This design was run with a modified .lib file in place of the original IHP SG13G2 PDK's. Gate delays, capacitances and power were changed (see the excerpt below), so these are not the results of the original IHP SG13G2. The PDK's .lef, .gds and wire RC files are unchanged.

### src/rtl/hex_scroll_pkg.sv
// Shared types and constants for the scrolling hex display driver.
package hex_scroll_pkg;

    typedef logic [6:0] seg7_t;
    typedef logic [4:0] char_t;

    localparam char_t CHAR_BLANK = 5'd16;
    localparam char_t CHAR_DASH  = 5'd17;

    // Active-low gfedcba patterns for the non-hex glyphs
    localparam seg7_t SEG_BLANK = 7'h7F;
    localparam seg7_t SEG_DASH  = 7'b0111111;

    typedef enum logic [1:0] {
        IDLE  = 2'd0,
        REQ   = 2'd1,
        WAIT  = 2'd2,
        SHIFT = 2'd3
    } state_t;

endpackage

### src/rtl/hex_scroll_driver_seg7_decoder.sv
// Combinational character-code to active-low seven-segment (gfedcba) decoder.
module seg7_decoder
    import hex_scroll_pkg::*;
(
    input  char_t code,
    output seg7_t seg
);

    always_comb begin
        seg = SEG_BLANK;
        case (code)
            5'd0:      seg = 7'h40;
            5'd1:      seg = 7'h79;
            5'd2:      seg = 7'h24;
            5'd3:      seg = 7'h30;
            5'd4:      seg = 7'h19;
            5'd5:      seg = 7'h12;
            5'd6:      seg = 7'h02;
            5'd7:      seg = 7'h78;
            5'd8:      seg = 7'h00;
            5'd9:      seg = 7'h10;
            5'd10:     seg = 7'h08;
            5'd11:     seg = 7'h03;
            5'd12:     seg = 7'h46;
            5'd13:     seg = 7'h21;
            5'd14:     seg = 7'h06;
            5'd15:     seg = 7'h0E;
            CHAR_DASH: seg = SEG_DASH;
            default:   seg = SEG_BLANK;
        endcase
    end

endmodule

### src/rtl/hex_scroll_driver.sv
// Scrolls characters from an upstream buffer across NUM_DIGITS seven-segment digits.
// Define HEX_SCROLL_FAST_SIM_EN to force the scroll divider to 4 clocks.
module hex_scroll_driver
    import hex_scroll_pkg::*;
#(
    parameter int CLK_FREQ_HZ = 50_000_000,
    parameter int SCROLL_HZ   = 2,
    parameter int NUM_DIGITS  = 6
) (
    input  logic                    clk,
    input  logic                    rst,
    input  logic                    enable,
    input  logic                    clear,
    input  char_t                   hex_char,
    output logic                    next_char,
    output logic [NUM_DIGITS*7-1:0] hex_out,
    output state_t                  fsm_state
);

`ifdef HEX_SCROLL_FAST_SIM_EN
    localparam int DIV = 4;
`else
    localparam int DIV = CLK_FREQ_HZ / SCROLL_HZ;
`endif
    localparam int CNT_W = (DIV > 1) ? $clog2(DIV) : 1;
    localparam logic [CNT_W-1:0] CNT_MAX = CNT_W'(DIV - 1);

    state_t           state, next_state;
    logic [CNT_W-1:0] count;
    logic             tick;
    logic             sample_en;
    logic             shift_en;
    char_t            sampled;
    char_t            digits [NUM_DIGITS];

    // The prescaler only runs while idle, so a full scroll period is DIV + 3 cycles.
    assign tick = enable && (state == IDLE) && (count == CNT_MAX);

    always_ff @(posedge clk or negedge rst) begin
        if (!rst) begin
            count <= '0;
        end else if (clear || !enable || (state != IDLE) || tick) begin
            count <= '0;
        end else begin
            count <= count + 1'b1;
        end
    end

    // Buffer handshake: next_char is a single-cycle request raised in REQ; the
    // buffer must present hex_char by the end of the following (WAIT) cycle, where
    // it is captured. There is no back-pressure in either direction.
    always_comb begin
        next_state = state;
        next_char  = 1'b0;
        sample_en  = 1'b0;
        shift_en   = 1'b0;
        case (state)
            IDLE:  if (tick) next_state = REQ;
            REQ: begin
                next_char  = 1'b1;
                next_state = WAIT;
            end
            WAIT: begin
                sample_en  = 1'b1;
                next_state = SHIFT;
            end
            SHIFT: begin
                shift_en   = !clear;
                next_state = IDLE;
            end
            default: next_state = IDLE;
        endcase
        if (clear) next_state = IDLE;
    end

    always_ff @(posedge clk or negedge rst) begin
        if (!rst) begin
            state <= IDLE;
        end else begin
            state <= next_state;
        end
    end

    always_ff @(posedge clk or negedge rst) begin
        if (!rst) begin
            sampled <= CHAR_BLANK;
        end else if (sample_en) begin
            sampled <= hex_char;
        end
    end

    // Newest character enters at digit 0 (rightmost) and older ones move left.
    always_ff @(posedge clk or negedge rst) begin
        if (!rst) begin
            for (int k = 0; k < NUM_DIGITS; k++) digits[k] <= CHAR_BLANK;
        end else if (clear) begin
            for (int k = 0; k < NUM_DIGITS; k++) digits[k] <= CHAR_BLANK;
        end else if (shift_en) begin
            for (int k = NUM_DIGITS - 1; k > 0; k--) digits[k] <= digits[k-1];
            digits[0] <= sampled;
        end
    end

    for (genvar g = 0; g < NUM_DIGITS; g++) begin : g_dec
        seg7_decoder u_dec (
            .code (digits[g]),
            .seg  (hex_out[7*g +: 7])
        );
    end

    assign fsm_state = state;

endmodule

### config.mk
export PLATFORM = ihp-sg13g2
export DESIGN_NAME = hex_scroll_driver
export DESIGN_NICKNAME = d
export VERILOG_FILES = /design/src/rtl/hex_scroll_pkg.sv /design/src/rtl/hex_scroll_driver_seg7_decoder.sv /design/src/rtl/hex_scroll_driver.sv
export SDC_FILE = /design/constraint.sdc
export NUM_CORES = 1
export LEC_CHECK = 0
export BUFFER_PORTS_ARGS = -buffer_cell sg13g2_buf_2
export CELL_PAD_IN_SITES_DETAIL_PLACEMENT = 1
export CELL_PAD_IN_SITES_GLOBAL_PLACEMENT = 1
export CORE_UTILIZATION = 46
export DETAILED_ROUTE_END_ITERATION = 10
export HOLD_SLACK_MARGIN = 0.02
export LIB_FILES = /design/modified/sg13g2_stdcell_typ_1p20V_25C.lib
export PLACE_DENSITY_LB_ADDON = 0.1
export RECOVER_POWER = 50
export SLEW_MARGIN = 20
export SYNTH_ARGS = -nofsm -noshare
export SYNTH_HDL_FRONTEND = slang
export SYNTH_SLANG_ARGS = --single-unit
export TNS_END_PERCENT = 20
### constraint.sdc
create_clock -name clk -period 2.6 [get_ports clk]
set_clock_uncertainty 0.2 [all_clocks]
set_input_delay 0.26 -clock clk [delete_from_list [all_inputs] [get_ports clk]]
set_output_delay 0.26 -clock clk [all_outputs]
set_load 0.01 [all_outputs]
### ihp-sg13g2_excerpts/config.mk
# Some lines of ihp-sg13g2/config.mk
# The design's config.mk overrides what is set with ?=.
export DONT_USE_CELLS += \
sg13g2_lgcp_1 \
sg13g2_sighold \
sg13g2_slgcp_1 \
sg13g2_dfrbp_2
export CORE_MARGIN ?= 17.5
export PLACE_DENSITY ?= 0.65
export MIN_ROUTING_LAYER    ?= Metal2
export MAX_ROUTING_LAYER    ?= Metal5
### ihp-sg13g2_excerpts/tech.lef
# Some lines of ihp-sg13g2/lef/sg13g2_tech.lef
LAYER Metal1
  TYPE ROUTING ;
  DIRECTION HORIZONTAL ;
  PITCH 0.42 ;
  WIDTH 0.16 ;
END Metal1
LAYER Metal2
  TYPE ROUTING ;
  DIRECTION VERTICAL ;
  PITCH 0.48 ;
  WIDTH 0.20 ;
END Metal2
LAYER Metal3
  TYPE ROUTING ;
  DIRECTION HORIZONTAL ;
  PITCH 0.42 ;
  WIDTH 0.20 ;
END Metal3
LAYER Metal4
  TYPE ROUTING ;
  DIRECTION VERTICAL ;
  PITCH 0.48 ;
  WIDTH 0.20 ;
END Metal4
LAYER Metal5
  TYPE ROUTING ;
  DIRECTION HORIZONTAL ;
  PITCH 0.42 ;
  WIDTH 0.20 ;
END Metal5
# Some lines of ihp-sg13g2/lef/sg13g2_stdcell.lef
SITE CoreSite
  CLASS CORE ;
  SIZE 0.48 BY 3.78 ;
END CoreSite
### ihp-sg13g2_excerpts/setRC.tcl
# Some lines of ihp-sg13g2/setRC.tcl
# Resistance in kohm and capacitance in pF, per um of wire. Final timing uses extracted values instead.
set_layer_rc -layer Metal2 -resistance 2.53519E-03 -capacitance 1.69121E-04
set_layer_rc -layer Metal3 -resistance 1.54329E-03 -capacitance 1.82832E-04
set_layer_rc -layer Metal4 -resistance 6.31424E-04 -capacitance 1.66454E-04
set_layer_rc -layer Metal5 -resistance 6.84051E-04 -capacitance 8.57431E-05
set_wire_rc -signal -resistance 2.07259E-03 -capacitance 1.73072E-04
set_wire_rc -clock -resistance 2.48603E-03 -capacitance 1.44812E-04
### ihp-sg13g2_excerpts/modified/cells.lib
/* modified .lib (not the original values) */
/* An excerpt, not the whole library; the values are the modified ones that the flow read. It holds,
   for a selection of cell families, the type with the most instances after synthesis of run 1. Some
   cells of the worst setup path after synthesis of run 1 are included. Some of that path's arcs
   have their delay table, with only the index points near the path's slews and loads. Where several
   tables fit an arc's edges, the slowest sets its delay; tables that set no delay on this path are
   left out. The other tables are samples, cut to their first index points. Everything else is left
   out. */
/* /design/modified/sg13g2_stdcell_typ_1p20V_25C.lib (modified) */
library (sg13g2_stdcell_typ_1p20V_25C) {
  delay_model : table_lookup;
  capacitive_load_unit (1,pf);
  leakage_power_unit : "1pW";
  time_unit : "1ns";
  voltage_unit : "1V";
  nom_voltage : 1.2;
  power_lut_template (POWER_7x7ds1) {
    variable_1 : input_transition_time;
    variable_2 : total_output_net_capacitance;
  }
  lu_table_template (TIMING_DELAY_7x7ds1) {
    variable_1 : input_net_transition;
    variable_2 : total_output_net_capacitance;
  }
  power_lut_template (passive_POWER_7x1ds1) {
    variable_1 : input_transition_time;
  }
  cell (sg13g2_a21oi_1) {
    area : 9.072;
    cell_leakage_power : 72.1205;
    pin (Y) {
      direction : "output";
      function : "!((A1*A2)+B1)";
      max_capacitance : 0.3;
      internal_power () {
        related_pin : "B1";
        rise_power (POWER_7x7ds1) {
          index_1 ("0.0186, 0.0966");
          index_2 ("0.001, 0.0234");
          values ( \
            "0.00264574, 0.00317362", \
            "0.00257561, 0.00288001" \
          );
        }
      }
    }
    pin (A1) {
      direction : "input";
      capacitance : 0.00301392;
    }
    pin (A2) {
      direction : "input";
      capacitance : 0.00304949;
    }
    pin (B1) {
      direction : "input";
      capacitance : 0.00287829;
    }
  }
  cell (sg13g2_a221oi_1) {
    area : 14.5152;
    pin (Y) {
      direction : "output";
      function : "!((A1*A2)+(B1*B2)+C1)";
      max_capacitance : 0.3;
      timing () {
        related_pin : "B2";
        timing_sense : negative_unate;
        timing_type : combinational;
        when : "(A1 * !A2 * B1 * !C1)";
        cell_rise (TIMING_DELAY_7x7ds1) {
          index_1 ("0.0186, 0.0966, 0.174");
          index_2 ("0.001, 0.0234");
          values ( \
            "0.185691, 0.530937", \
            "0.235742, 0.584031", \
            "0.272456, 0.63031" \
          );
        }
      }
    }
    pin (A1) {
      direction : "input";
      capacitance : 0.00296655;
    }
    pin (A2) {
      direction : "input";
      capacitance : 0.00300247;
    }
    pin (B1) {
      direction : "input";
      capacitance : 0.00292453;
    }
    pin (B2) {
      direction : "input";
      capacitance : 0.00302059;
    }
    pin (C1) {
      direction : "input";
      capacitance : 0.0028559;
    }
  }
  cell (sg13g2_and2_1) {
    area : 9.072;
    cell_leakage_power : 68.805;
    pin (X) {
      direction : "output";
      function : "(A*B)";
      max_capacitance : 0.3;
      timing () {
        related_pin : "A";
        timing_sense : positive_unate;
        timing_type : combinational;
        cell_rise (TIMING_DELAY_7x7ds1) {
          index_1 ("0.0186, 0.0966");
          index_2 ("0.001, 0.0234");
          values ( \
            "0.110717, 0.225587", \
            "0.164474, 0.280969" \
          );
        }
      }
    }
    pin (A) {
      direction : "input";
      capacitance : 0.00254256;
    }
    pin (B) {
      direction : "input";
      capacitance : 0.00253612;
    }
  }
  cell (sg13g2_buf_1) {
    area : 7.2576;
    cell_leakage_power : 114.73;
    pin (X) {
      direction : "output";
      function : "A";
      max_capacitance : 0.3;
    }
    pin (A) {
      direction : "input";
      capacitance : 0.00215022;
    }
  }
  cell (sg13g2_buf_8) {
    area : 23.5872;
    pin (X) {
      direction : "output";
      function : "A";
      max_capacitance : 2.4;
      timing () {
        related_pin : "A";
        timing_sense : positive_unate;
        timing_type : combinational;
        cell_rise (TIMING_DELAY_7x7ds1) {
          index_1 ("0.0186, 0.0966");
          index_2 ("0.001, 0.1872");
          values ( \
            "0.0670445, 0.154453", \
            "0.112414, 0.201234" \
          );
        }
      }
    }
    pin (A) {
      direction : "input";
      capacitance : 0.00813749;
    }
  }
  cell (sg13g2_dfrbpq_1) {
    area : 48.9888;
    cell_leakage_power : 321.625;
    pin (Q) {
      direction : "output";
      function : "IQ";
      max_capacitance : 0.3;
      timing () {
        related_pin : "CLK";
        timing_sense : non_unate;
        timing_type : rising_edge;
        cell_rise (TIMING_DELAY_7x7ds1) {
          index_1 ("0.0186, 0.0966");
          index_2 ("0.001, 0.0234");
          values ( \
            "0.223526, 0.316825", \
            "0.277253, 0.371374" \
          );
        }
      }
    }
    pin (CLK) {
      direction : "input";
      capacitance : 0.00376676;
      internal_power () {
        rise_power (passive_POWER_7x1ds1) {
          index_1 ("0.0186, 0.0966, 0.174");
          values ( \
            "0.0118201, 0.0114067, 0.011435" \
          );
        }
      }
    }
    pin (D) {
      direction : "input";
      capacitance : 0.00193068;
    }
    pin (RESET_B) {
      direction : "input";
      capacitance : 0.00691786;
    }
    ff (IQ,IQN) {
      clear : "RESET_B'";
      clocked_on : "CLK";
      next_state : "D";
    }
  }
  cell (sg13g2_inv_1) {
    area : 5.4432;
    cell_leakage_power : 39.062;
    pin (Y) {
      direction : "output";
      function : "!(A)";
      max_capacitance : 0.3;
      timing () {
        related_pin : "A";
        timing_sense : negative_unate;
        timing_type : combinational;
        cell_rise (TIMING_DELAY_7x7ds1) {
          index_1 ("0.0186, 0.0966, 0.174");
          index_2 ("0.001, 0.0234, 0.039");
          values ( \
            "0.0318753, 0.13159, 0.198612", \
            "0.0617418, 0.197437, 0.26713", \
            "0.0766619, 0.249597, 0.327417" \
          );
        }
      }
    }
    pin (A) {
      direction : "input";
      capacitance : 0.00344094;
    }
  }
  cell (sg13g2_mux2_1) {
    area : 18.144;
    cell_leakage_power : 125.633;
    pin (X) {
      direction : "output";
      function : "(!S*A0)+(S*A1)";
      max_capacitance : 0.3;
      timing () {
        related_pin : "A0";
        timing_sense : positive_unate;
        timing_type : combinational;
        cell_rise (TIMING_DELAY_7x7ds1) {
          index_1 ("0.0186, 0.0966");
          index_2 ("0.001, 0.0234, 0.039");
          values ( \
            "0.10809, 0.204709, 0.265441", \
            "0.156678, 0.253753, 0.314617" \
          );
        }
      }
    }
    pin (A0) {
      direction : "input";
      capacitance : 0.00311422;
    }
    pin (A1) {
      direction : "input";
      capacitance : 0.00323076;
    }
    pin (S) {
      direction : "input";
      capacitance : 0.00565635;
    }
  }
  cell (sg13g2_nand2_1) {
    area : 7.2576;
    cell_leakage_power : 44.6851;
    pin (Y) {
      direction : "output";
      function : "!(A*B)";
      max_capacitance : 0.3;
      internal_power () {
        related_pin : "B";
        rise_power (POWER_7x7ds1) {
          index_1 ("0.0186, 0.0966");
          index_2 ("0.001, 0.0234");
          values ( \
            "0.00166879, 0.00179501", \
            "0.00153828, 0.00167855" \
          );
        }
      }
    }
    pin (A) {
      direction : "input";
      capacitance : 0.00265506;
    }
    pin (B) {
      direction : "input";
      capacitance : 0.00273987;
    }
  }
  cell (sg13g2_nand4_1) {
    area : 10.8864;
    pin (Y) {
      direction : "output";
      function : "!(A*B*C*D)";
      max_capacitance : 0.3;
      timing () {
        related_pin : "B";
        timing_sense : negative_unate;
        timing_type : combinational;
        cell_fall (TIMING_DELAY_7x7ds1) {
          index_1 ("0.0186, 0.0966");
          index_2 ("0.001, 0.0234, 0.039");
          values ( \
            "0.0769211, 0.269134, 0.401255", \
            "0.104873, 0.303723, 0.436492" \
          );
        }
      }
    }
    pin (A) {
      direction : "input";
      capacitance : 0.00264135;
    }
    pin (B) {
      direction : "input";
      capacitance : 0.00276951;
    }
    pin (C) {
      direction : "input";
      capacitance : 0.00278674;
    }
    pin (D) {
      direction : "input";
      capacitance : 0.00275939;
    }
  }
  cell (sg13g2_nor2_1) {
    area : 7.2576;
    cell_leakage_power : 44.7787;
    pin (Y) {
      direction : "output";
      function : "!(A+B)";
      max_capacitance : 0.3;
      timing () {
        related_pin : "A";
        timing_sense : negative_unate;
        timing_type : combinational;
        cell_rise (TIMING_DELAY_7x7ds1) {
          index_1 ("0.0186, 0.0966");
          index_2 ("0.001, 0.0234");
          values ( \
            "0.0566297, 0.233438", \
            "0.0885743, 0.275454" \
          );
        }
      }
    }
    pin (A) {
      direction : "input";
      capacitance : 0.00297987;
    }
    pin (B) {
      direction : "input";
      capacitance : 0.00286068;
    }
  }
  cell (sg13g2_o21ai_1) {
    area : 9.072;
    cell_leakage_power : 88.648;
    pin (Y) {
      direction : "output";
      function : "!((A1+A2)*B1)";
      max_capacitance : 0.3;
      timing () {
        related_pin : "A1";
        timing_sense : negative_unate;
        timing_type : combinational;
        cell_rise (TIMING_DELAY_7x7ds1) {
          index_1 ("0.0186, 0.0966");
          index_2 ("0.001, 0.0234");
          values ( \
            "0.0875624, 0.292951", \
            "0.124906, 0.335402" \
          );
        }
      }
    }
    pin (A1) {
      direction : "input";
      capacitance : 0.00313554;
    }
    pin (A2) {
      direction : "input";
      capacitance : 0.00310676;
    }
    pin (B1) {
      direction : "input";
      capacitance : 0.00298496;
    }
  }
  cell (sg13g2_or3_1) {
    area : 12.7008;
    pin (X) {
      direction : "output";
      function : "(A+B+C)";
      max_capacitance : 0.3;
      timing () {
        related_pin : "B";
        timing_sense : positive_unate;
        timing_type : combinational;
        cell_fall (TIMING_DELAY_7x7ds1) {
          index_1 ("0.0186, 0.0966, 0.174");
          index_2 ("0.001, 0.0234, 0.039");
          values ( \
            "0.207533, 0.329012, 0.390311", \
            "0.253161, 0.375074, 0.437034", \
            "0.287014, 0.41149, 0.473858" \
          );
        }
      }
    }
    pin (A) {
      direction : "input";
      capacitance : 0.00236075;
    }
    pin (B) {
      direction : "input";
      capacitance : 0.00230014;
    }
    pin (C) {
      direction : "input";
      capacitance : 0.0021868;
    }
  }
  cell (sg13g2_or4_1) {
    area : 14.5152;
    cell_leakage_power : 73.2243;
    pin (X) {
      direction : "output";
      function : "(A+B+C+D)";
      max_capacitance : 0.3;
      timing () {
        related_pin : "B";
        timing_sense : positive_unate;
        timing_type : combinational;
        cell_fall (TIMING_DELAY_7x7ds1) {
          index_1 ("0.0186, 0.0966");
          index_2 ("0.001, 0.0234");
          values ( \
            "0.293747, 0.434578", \
            "0.336719, 0.477804" \
          );
        }
      }
    }
    pin (A) {
      direction : "input";
      capacitance : 0.00235494;
    }
    pin (B) {
      direction : "input";
      capacitance : 0.00227241;
    }
    pin (C) {
      direction : "input";
      capacitance : 0.00224259;
    }
    pin (D) {
      direction : "input";
      capacitance : 0.00216788;
    }
  }
  cell (sg13g2_xor2_1) {
    area : 14.5152;
    cell_leakage_power : 142.309;
    pin (X) {
      direction : "output";
      function : "(A^B)";
      max_capacitance : 0.3;
      timing () {
        related_pin : "A";
        timing_sense : non_unate;
        timing_type : combinational;
        cell_rise (TIMING_DELAY_7x7ds1) {
          index_1 ("0.0186, 0.0966");
          index_2 ("0.001, 0.0234");
          values ( \
            "0.0757568, 0.24596", \
            "0.112668, 0.288659" \
          );
        }
      }
    }
    pin (A) {
      direction : "input";
      capacitance : 0.00735395;
    }
    pin (B) {
      direction : "input";
      capacitance : 0.00657358;
    }
  }
}
The following results are with the modified .lib, not the original.
## The excerpt's cells in the synthesized netlist of run 1

Cells by type:

| library cell | number | area of all instances (um2) |
|---|---|---|
| nand2_1 | 101 | 733.0 |
| a21oi_1 | 66 | 598.8 |
| dfrbpq_1 | 62 | 3037.3 |
| o21ai_1 | 61 | 553.4 |
| buf_1 | 59 | 428.2 |
| nor2_1 | 23 | 166.9 |
| inv_1 | 21 | 114.3 |
| nand4_1 | 14 | 152.4 |
| xor2_1 | 11 | 159.7 |
| mux2_1 | 10 | 181.4 |
| a221oi_1 | 9 | 130.6 |
| and2_1 | 8 | 72.6 |
| or4_1 | 7 | 101.6 |
| or3_1 | 5 | 63.5 |
| buf_8 | 3 | 70.8 |
| types not in the excerpt (15) | 138 | 1429.3 |
| total | 598 | 7993.8 |

## Slew, load and delay along the worst setup path after synthesis of run 1

Ideal clock, no wire load.

- Path type: flip-flop to flip-flop
- Launch clock arrival: 0.0000 ns

Arcs:

| library cell | arc | edges | input slew (ns) | fanout | load capacitance (pF) | cell delay (ns) |
|---|---|---|---|---|---|---|
| dfrbpq_1 | CLK to Q | rise to rise | 0.0000 | 1 | 0.0083 | 0.2410 |
| buf_8 | A to X | rise to rise | 0.0644 | 6 | 0.0206 | 0.1030 |
| nand4_1 | B to Y | rise to fall | 0.0311 | 1 | 0.0034 | 0.1018 |
| buf_4 | A to X | fall to fall | 0.0965 | 8 | 0.0257 | 0.1406 |
| or4_1 | B to X | fall to fall | 0.0440 | 2 | 0.0056 | 0.3369 |
| buf_4 | A to X | fall to fall | 0.0827 | 10 | 0.0282 | 0.1347 |
| or3_1 | B to X | fall to fall | 0.0456 | 1 | 0.0030 | 0.2339 |
| a221oi_1 | B2 to Y | fall to rise | 0.0570 | 1 | 0.0019 | 0.2246 |

- Data arrival time: 1.5164 ns
- Required time: 2.1667 ns
- Setup slack: 0.6503 ns

The following results are with the modified .lib, not the original.
==> summary.txt, run 1 <==
Status
  • Status: finished, violations left
  • Failing checks: fanout limit

Critical path
  • Worst reg2reg path depth: 5
  • Critical path type: flip-flop to flip-flop
  • Critical R2R Launch: count[7]
  • WP data required: 2560 ps
  • Worst-path maximum fanout: 6
  • Reg2reg setup slack: 290 ps
  • Crit. End Element: flip-flop
  • Crit path launch type: flip-flop
  • CP Data Arrival Time: 2270 ps
  • Setup crit end: count[19]
  • Setup crit start: count[7]
  • Worst r2r dst: count[19]

Logic synthesis
  • Syn Nets: 607
  • Sequential fraction of the synthesis area: 0.380
  • Yosys cell types: 30
  • Post-synthesis cell area: 7990 um^2
  • Synth Area per Inst: 13.4 um^2
  • Post-Syn Instances: 598
  • Yosys reg bits: 62
  • Yosys warning total: 1

Die
  • Num ports: 54
  • Die Wd: 167 um
  • FP Rows: 34
  • Core Region: 16900 um^2
  • Die H: 167 um
  • Die area: 27800 um^2
  • Initial Util: 0.473
  • Tap cell count: 0

Timing
  • Final WS setup: 289 ps
  • Setup violators final: 0
  • Worst relative slew slack: 0.783
  • Fmax: 433 MHz
  • Final hold vios: 0
  • RSZ-0062 raised after global routing: false
  • Fin Hold WS: 267 ps
  • Setup_tns: 0 ps
  • Fin. max-slew vios: 0
  • Final min period: 2310 ps
  • Final period util: 0.889
  • Pins over their fanout limit: 1
  • Least-Margin Pin Slew: 544 ps

Detailed routing
  • WL final: 16000 um
  • Vias: 4194
  • Vias/cell: 6.22
  • DR WL Metal3: 6650 um
  • Routed Antenna Nets: 0
  • Post-route DRC: 0
  • DR iter-0 viols: 225
  • Routed wl Metal4: 224 um
  • WL Metal2: 9080 um
  • Routed wire per std cell: 23.7 um
  • Pre-antenna DRT Iters: 4

Layout
  • Area Overhead vs Synth: 11.4%
  • Layout Nets: 683
  • Footprint of the multi-input gates: 4250 um^2
  • Inserted Diodes: 0
  • Layout cell share with drive strength beyond 1: 0.104
  • FF/Latch Area: 3040 um^2
  • Filler instances: 1210

Global routing
  • Gr usage total: 0.0802
  • Vias in the first global route: 4502
  • Largest net degree at the start of global routing: 17
  • Grt ovf: 0
  • First-pass GRT wire length: 27000 um
  • Initial antenna violation count: 0

Clock tree
  • Max Buffers Root-to-Sink: 2
  • CTS Hold Buffers Added: 8
  • TritonCTS clock tree: done
  • Root buf cell: buf_4
  • Post_cts resized: 0
  • Clk slew on worst S/H paths: 40 ps
  • Total CTS buffers: 17
  • H-tree depth: 4
  • Clock Latency Late Sink: 400 ps
  • Total setup buffers inserted after CTS: 0
  • Clk sinks: 62

Power
  • Total power: 2.42 mW
  • Max rail drop VDD: 5.52 mV
  • P per Cell Area: 272 nW/um^2
  • Static leakage: 389 nW

Worst hold path
  • Hold Crit Start: digits[29]
  • Hold Path Class: flip-flop to flip-flop
  • Hold Path Stages: 2

Place
  • Pre-CTS setup slack: 315 ps
  • IO buf count: 53
  • GPL Wtd Cong: 0.478
  • DP HPWL: 12100 um

Flow run
  • MaxCap Viol Count: 0
[where the power goes]
group / total (mW) / switching [mW] / internal [mW]
sequential: 1.41 / 0.00821 / 1.40
clock: 0.951 / 0.295 / 0.656
combinational: 0.0587 / 0.0301 / 0.0285
[stage by stage]
stage | std cells | util | instance area, um^2
after floorplan | 598 | - | 7990
after global placement | 647 | 0.495 | 8370
after detailed placement | 647 | 0.495 | 8370
after CTS | 674 | 0.528 | 8920
after global routing | 674 | 0.527 | 8910
final | 674 | 0.527 | 8910
[state kept, by name, summed over array words and instances (netlist names)]
name	cells
fsm_state	2
count	25
digits	30
sampled	5
[synth_stat cells (all sizes together)]
cell type,number,area [um^2]
nand2,101,733
buf,70,593
a21oi,66,599
dfrbpq,62,3040
o21ai,61,553
nand2b,28,254
nor2,23,167
inv,21,114
nor3,20,181
nor2b,19,172
nand3,16,145
nand4,14,152
a22oi,11,119
xor2,11,160
mux2,10,181
a221oi,9,131
xnor2,9,131
and2,8,72.6
nor4,7,98.0
or2,7,63.5
or4,7,102
and3,5,63.5
or3,5,63.5
and4,3,43.5
nand3b,3,38.1
a21o,2,25.4
[routing by layer]
metal	up-vias	track usage	part of all wire
Metal3	40	0.120	0.42
Metal4	0	0.000654	0.014
Metal1	2232	-	-
Metal5	-	0	0
Metal2	1922	0.211	0.57
[worst max-delay path: stages, from the launching register on]
cell,delay (ps)
dfrbpq_1,350
nand4_1,400
or4_1,550
buf_1,220
o21ai_1,180
a221oi_1,170
[cell type report]
| class | count | share of cell area |
|---|---|---|
| clock buffers | 19 | 0.0473 |
| flip-flops and latches | 62 | 0.341 |
| inverters | 21 | 0.0128 |
| multi-input cells | 445 | 0.477 |
| repair buffers | 127 | 0.122 |
[placed cells by master (no fill, tap or decap), types with 5 or more instances in the layout]
master         synthesis  layout
dlygate4sd3_1          0       8
nor2b_1               19      19
buf_2                  4      49
nor3_1                20      20
xnor2_1                9       9
a21oi_1               66      66
buf_8                  3      16
nand2_1              101     101
o21ai_1               61      61
nand2b_1              28      28
xor2_1                11      11
or2_1                  7       7
mux2_1                10      10
nand3_1               16      16
buf_1                 59      70
dfrbpq_1              62      62
inv_1                 21      21
a22oi_1               11      11
or3_1                  5       5
nor2_1                23      23
nor4_1                 5       5
or4_1                  7       7
a221oi_1               9       9
and3_1                 5       5
nand4_1               14      14
and2_1                 8       8
[cells by family (layout without fill, tap and decap cells)]
logic type / after synthesis / after routing / share of synthesized area
AND/OR/NAND/NOR: 266 / 266 / 0.294
AO/OA/AOI/OAI: 149 / 149 / 0.179
buffers and inverters: 91 / 167 / 0.0885
flip-flops: 62 / 62 / 0.380
XOR/XNOR: 20 / 20 / 0.0363
multiplexers: 10 / 10 / 0.0227
[worst min-delay path by stage]
stage	to	slack, ps
3_3_place_gp	digits[29]	240
5_1_grt	sampled[3]	290
3_5_place_dp	digits[28]	260
4_1_cts	digits[29]	270
2_1_floorplan	sampled[4]	190
6_report	digits[29]	270
(Power assumes the default switching activity.)
==> run 2: changes to the inputs <==
Settings changed: BUFFER_PORTS_ARGS -buffer_cell sg13g2_buf_2 to default, CORE_UTILIZATION 46 to 50, DONT_BUFFER_PORTS from default to 1, SYNTH_HIERARCHICAL from default to 1.
The following results are with the modified .lib, not the original.
==> summary.txt, run 2 <==
Layout
  • Top flop regs: digits x30, count x25, sampled x5 (unchanged)
  • Layout Nets: 606 (was 683)
  • Layout cell share with drive strength beyond 1: 0.0854 (was 0.104)
  • FF/Latch Area: 3040 um^2 (unchanged)
  • Footprint of the multi-input gates: 4220 um^2 (was 4250 um^2)
  • Most frequent cells in the layout: nand2_1 (82), a21oi_1 (78), dfrbpq_1 (62) (was nand2_1 (101), buf_1 (70), a21oi_1 (66))
  • Number of flip-flops in the largest register: 30 (unchanged)
  • Filler instances: 1132 (was 1210)
  • Non-Filler Instances: 597 (was 674)
  • Most common library cell in the layout ignoring fill and taps: nand2_1 (unchanged)
  • Most flop-heavy register: digits (unchanged)
  • Area Overhead vs Synth: 2.25% (was 11.4%)
  • Inserted Diodes: 0 (unchanged)

Detailed routing
  • Vias: 3992 (was 4194)
  • WL Metal2: 8820 um (was 9080 um)
  • Routed Antenna Nets: 0 (unchanged)
  • DR WL Metal3: 6230 um (was 6650 um)
  • Pre-antenna DRT Iters: 4 (unchanged)
  • Vias/cell: 6.69 (was 6.22)
  • Routed wire per std cell: 25.4 um (was 23.7 um)
  • DR iter-0 viols: 255 (was 225)
  • Routed wl Metal4: 113 um (was 224 um)
  • Post-route DRC: 0 (unchanged)
  • WL final: 15200 um (was 16000 um)

Die
  • FP Rows: 33 (was 34)
  • Die H: 163 um (was 167 um)
  • Core Region: 15900 um^2 (was 16900 um^2)
  • Initial Util: 0.516 (was 0.473)
  • Tap cell count: 0 (unchanged)
  • Die Wd: 163 um (was 167 um)
  • Die area: 26600 um^2 (was 27800 um^2)
  • Num ports: 54 (unchanged)

Timing
  • Final min period: 2320 ps (was 2310 ps)
  • Final hold vios: 0 (unchanged)
  • Final period util: 0.893 (was 0.889)
  • Worst relative slew slack: 0.490 (was 0.783)
  • Setup_tns: 0 ps (unchanged)
  • Fin. max-slew vios: 0 (unchanged)
  • RSZ-0062 raised after global routing: false (unchanged)
  • Setup violators final: 0 (unchanged)
  • Least-Margin Pin Slew: 1280 ps (was 544 ps)
  • Pins over their fanout limit: 2 (was 1)
  • Fmax: 431 MHz (was 433 MHz)

Logic synthesis
  • Sequential fraction of the synthesis area: 0.370 (was 0.380)
  • Synth area leaders: dfrbpq_1 (37%), a21oi_1 (8.6%), nand2_1 (7.2%) (was dfrbpq_1 (38%), nand2_1 (9.2%), a21oi_1 (7.5%))
  • Yosys warning total: 9 (was 1)
  • Yosys cell types: 34 (was 30)
  • Synth top area share: 0.370 (was 0.380)
  • Post-Syn Instances: 558 (was 598)
  • Commonest cells in the netlist: nand2_1 (82), a21oi_1 (78), dfrbpq_1 (62) (was nand2_1 (101), a21oi_1 (66), dfrbpq_1 (62))
  • Most common cell in the netlist: nand2_1 (unchanged)
  • Most area-hungry cell type in the Yosys netlist: dfrbpq_1 (unchanged)
  • Post-synthesis cell area: 8220 um^2 (was 7990 um^2)
  • Syn Nets: 567 (was 607)
  • Yosys reg bits: 62 (unchanged)
  • Synth Area per Inst: 14.7 um^2 (was 13.4 um^2)
  • Post-synth top flop: dfrbpq_1 (unchanged)

Power
  • Static leakage: 363 nW (was 389 nW)
  • Max rail drop VDD: 6.76 mV (was 5.52 mV)
  • P per Cell Area: 289 nW/um^2 (was 272 nW/um^2)

Clock tree
  • H-tree depth: 4 (unchanged)
  • Clk slew on worst S/H paths: 40 ps (about the same)
  • Clock Latency Late Sink: 400 ps (about the same)
  • Total setup buffers inserted after CTS: 0 (unchanged)
  • Max Buffers Root-to-Sink: 2 (unchanged)
  • Clk sinks: 62 (unchanged)
  • CTS Hold Buffers Added: 7 (was 8)
  • TritonCTS clock tree: done (unchanged)
  • Post_cts resized: 0 (unchanged)
  • Total CTS buffers: 17 (unchanged)
  • Root buf cell: buf_4 (unchanged)

Status
  • Status: finished, violations left (unchanged)
  • Failing checks: fanout limit (unchanged)

Global routing
  • Gr usage total: 0.0787 (was 0.0802)
  • Grt ovf: 0 (unchanged)
  • First-pass GRT wire length: 24800 um (was 27000 um)
  • Vias in the first global route: 4050 (was 4502)
  • Initial antenna violation count: 0 (unchanged)
  • Largest net degree at the start of global routing: 63 (was 17)

Critical path
  • Crit path launch type: flip-flop (unchanged)
  • Critical R2R Launch: count[0] (was count[7])
  • Worst path cell trace: nand4_1 -> or4_1 -> o21ai_1 -> buf_1 -> buf_1 -> a21oi_1 (was nand4_1 -> or4_1 -> buf_1 -> o21ai_1 -> a221oi_1)
  • Crit. End Element: flip-flop (unchanged)
  • WP data required: 2610 ps (was 2560 ps)
  • CP Data Arrival Time: 2330 ps (was 2270 ps)
  • Worst stage delay on the critical path: 500 ps (was 550 ps)
  • Most used cell along the critical path: buf_1
  • Worst-path maximum fanout: 7 (was 6)
  • Worst reg2reg path depth: 6 (was 5)
  • Critical path type: flip-flop to flip-flop (unchanged)
  • Worst r2r dst: count[15] (was count[19])
  • Slowest-stage cell, CP: or4_1 (unchanged)
  • Reg2reg setup slack: 280 ps (was 290 ps)

Worst hold path
  • Hold Path Stages: 4 (was 2)
  • Hold Crit Start: enable (was digits[29])
  • Hold Path End: fsm_state[0] (was digits[29])
  • Hold Path Class: input pin to flip-flop (was flip-flop to flip-flop)

Place
  • # placed instances: 564 (was 647)
  • GPL Wtd Cong: 0.481 (was 0.478)
  • IO buf count: 0 (was 53)
  • DP HPWL: 10900 um (was 12100 um)

Flow run
  • MaxCap Viol Count: 0 (unchanged)
run 2: cell types whose count changed in the layout (fill, tap and decap cells not counted), sizes merged, moves of 5 or more:
cell,before,now
nor2,23,36
buf,138,73
a22oi,11,6
and2,8,16
nor3,20,13
nand2,101,82
xor2,11,6
nand2b,28,13
a21oi,66,86
o21ai,61,51
run 2: logic make-up (layout without fill, tap and decap cells):
family | count (synthesis) | after routing | synth area share
AOI/OAI and AO/OA | 161 | 161 | 0.195
xor gates and xnor gates | 17 | 17 | 0.0300
buffers and inverters | 64 | 103 | 0.117
DFF | 62 | 62 | 0.370
muxes | 10 | 10 | 0.0221
and+or+nand+nor | 244 | 244 | 0.267
run 2: cell type report:
| type | instances | share of cell area |
|---|---|---|
| clock buffer | 19 | 0.0501 |
| sequential | 62 | 0.361 |
| inverter | 22 | 0.0233 |
| timing repair buffer | 62 | 0.0626 |
| multi-input combinational | 432 | 0.503 |
run 2: report_power, final:
| group | internal [mW] | switching, mW |
|---|---|---|
| registers | 1.41 | 0.00792 |
| logic | 0.0227 | 0.0302 |
| clock network | 0.656 | 0.303 |
| total | 2.08 | 0.341 |
run 2: worst max-delay path: cells and delay by family (launching register included):
kind            cells  cell delay [ps]
buf+inv             2              430
compound gates      2              360
simple gates        2              790
flops               1              350
run 2: worst max-delay path by stage:
stage | cells after the start | slack, ps | end | from
after global placement | 6 | 420 | count[15] | count[0]
final | 6 | 280 | count[15] | count[0]
after CTS | 7 | 160 | count[15] | clear
after global routing | 6 | 120 | count[15] | count[0]
after floorplan | 5 | 760 | count[20] | count[0]
after detailed placement | 6 | 330 | count[15] | count[0]
run 2: per-layer routing:
metal   track usage  vias up  share of wire
Metal1            -     2058              -
Metal2        0.215     1903           0.58
Metal3        0.112       31           0.41
Metal4            0        0         0.0075
Metal5            0        -              0
run 2: per-stage QoR:
stage / power (mW) / worst slack (ps) / hold slack, ps / instance area [um^2] / util
3_5_place_dp: 1.45 / 327 / 163 / 7810 / 0.490
4_1_cts: 2.42 / 155 / -186 / 8340 / 0.524
3_3_place_gp: 1.45 / 422 / 182 / 7810 / 0.490
5_1_grt: 2.49 / 125 / 137 / 8400 / 0.528
6_report: 2.43 / 278 / 175 / 8400 / 0.528
2_1_floorplan: 1.46 / 762 / 187 / 8220 / -
==> run 3: changes to the inputs <==
Settings changed: CTS_BUF_LIST from default to sg13g2_buf_16.
The following results are with the modified .lib, not the original.
==> summary.txt, run 3 (synthesized netlist as in run 2, its figures left out) <==
Global routing
  • Gr usage total: 0.0813 (was 0.0787)
  • First-pass GRT wire length: 25500 um (was 24800 um)
  • Grt ovf: 0 (unchanged)
  • Largest net degree at the start of global routing: 34 (was 63)
  • Initial antenna violation count: 0 (unchanged)
  • Vias in the first global route: 4123 (was 4050)

Timing
  • Final hold vios: 0 (unchanged)
  • Least-Margin Pin Slew: 605 ps (was 1280 ps)
  • Setup violators final: 0 (unchanged)
  • Pins over their fanout limit: 1 (was 2)
  • Final period util: 0.897 (was 0.893)
  • RSZ-0062 raised after global routing: false (unchanged)
  • Fin. max-slew vios: 0 (unchanged)
  • Final min period: 2330 ps (was 2320 ps)
  • Worst relative slew slack: 0.759 (was 0.490)
  • Setup_tns: 0 ps (unchanged)
  • Fmax: 429 MHz (was 431 MHz)

Clock tree
  • Root buf cell: buf_16 (was buf_4)
  • Total setup buffers inserted after CTS: 0 (unchanged)
  • CTS Hold Buffers Added: 11 (was 7)
  • Max Buffers Root-to-Sink: 2 (unchanged)
  • Clk sinks: 62 (unchanged)
  • TritonCTS clock tree: done (unchanged)
  • Clock Latency Late Sink: 260 ps (was 400 ps)
  • Post_cts resized: 0 (unchanged)
  • Total CTS buffers: 17 (unchanged)
  • Clk slew on worst S/H paths: 30 ps (was 40 ps)
  • H-tree depth: 4 (unchanged)

Layout
  • Area Overhead vs Synth: 7.88% (was 2.25%)
  • Most common library cell in the layout ignoring fill and taps: nand2_1 (unchanged)
  • Layout cell share with drive strength beyond 1: 0.0773 (was 0.0854)
  • Filler instances: 1104 (was 1132)
  • Inserted Diodes: 0 (unchanged)
  • Layout Nets: 617 (was 606)
  • Top flop regs: digits x30, count x25, sampled x5 (unchanged)
  • Most frequent cells in the layout: nand2_1 (82), a21oi_1 (78), dfrbpq_1 (62) (unchanged)
  • Number of flip-flops in the largest register: 30 (unchanged)
  • Most flop-heavy register: digits (unchanged)

Die
  • Initial Util: 0.516 (unchanged)
  • FP Rows: 33 (unchanged)
  • Die Wd: 163 um (unchanged)
  • Tap cell count: 0 (unchanged)
  • Core Region: 15900 um^2 (unchanged)
  • Num ports: 54 (unchanged)
  • Die H: 163 um (unchanged)
  • Die area: 26600 um^2 (unchanged)

Power
  • Total power: 3.11 mW (was 2.43 mW)
  • P per Cell Area: 350 nW/um^2 (was 289 nW/um^2)
  • Max rail drop VDD: 7.02 mV (was 6.76 mV)
  • Static leakage: 349 nW (was 363 nW)

Worst hold path
  • Hold Path Class: flip-flop to flip-flop (was input pin to flip-flop)

Detailed routing
  • DR iter-0 viols: 269 (was 255)
  • Routed Antenna Nets: 0 (unchanged)
  • Routed wire per std cell: 26.2 um (was 25.4 um)
  • WL final: 15900 um (was 15200 um)
  • Post-route DRC: 0 (unchanged)
  • Vias/cell: 6.66 (was 6.69)
  • Pre-antenna DRT Iters: 4 (unchanged)
  • Vias: 4051 (was 3992)

Critical path
  • WP data required: 2460 ps (was 2610 ps)
  • Critical path type: flip-flop to flip-flop (unchanged)
  • Worst-path maximum fanout: 7 (unchanged)
  • CP Data Arrival Time: 2190 ps (was 2330 ps)
  • Crit. End Element: flip-flop (unchanged)
  • Crit path launch type: flip-flop (unchanged)

Place
  • DP HPWL: 10900 um (unchanged)
  • IO buf count: 0 (unchanged)
  • GPL Wtd Cong: 0.481 (unchanged)

Status
  • Failing checks: fanout limit (unchanged)
  • Status: finished, violations left (unchanged)

Flow run
  • MaxCap Viol Count: 0 (unchanged)
==> run 3: critical path, cell delays in order, from the launching register on <==
cell,delay (ps)
dfrbpq_1,350
nand4_1,300
or4_1,490
o21ai_1,240
buf_1,210
buf_1,220
a21oi_1,110
==> run 3: report_power, final <==
| group | switching (mW) | internal [mW] |
|---|---|---|
| Combinational | 0.0327 | 0.0282 |
| Clock | 0.374 | 1.25 |
| Sequential | 0.00823 | 1.41 |
==> run 3: worst paths after layout <==
path	slack (ps)	start	end	cells past startpoint
worst min register to register	270	sampled[1]	digits[26]	2
min in group asynchronous	800	rst	fsm_state[0]	2
worst max-delay path	270	count[0]	count[15]	6
worst max register to register	270	count[0]	count[15]	6
worst min-delay path	270	sampled[1]	digits[26]	2
max in group asynchronous	810	rst	digits[3]	3
==> run 3: final cells by class <==
cell class / instances / area, um^2 / area share
Multi-Input combinational cell: 432 / 4220 / 0.476
Sequential cell: 62 / 3040 / 0.343
Clock buffer: 17 / 771 / 0.0870
Timing Repair Buffer: 73 / 631 / 0.0712
Inverter: 22 / 196 / 0.0221
Clock inverter: 2 / 10.9 / 0.00123
==> run 3: layer usage <==
metal | GRT usage | vias up | wire [um]
Metal1 | - | 2089 | -
Metal5 | 0 | - | 0
Metal3 | 0.116 | 37 | 6510
Metal4 | 0 | 0 | 185
Metal2 | 0.221 | 1925 | 9220
==> run 3: stage by stage <==
step                 util  cells  worst slack, ps  area [um^2]  hold slack, ps
floorplan               -    558              762         8220             187
global placement    0.490    564              422         7810             182
detailed placement  0.490    564              327         7810             163
CTS                 0.551    594              288         8770             275
global route        0.557    608             92.8         8870             303
finish              0.557    608              269         8870             266
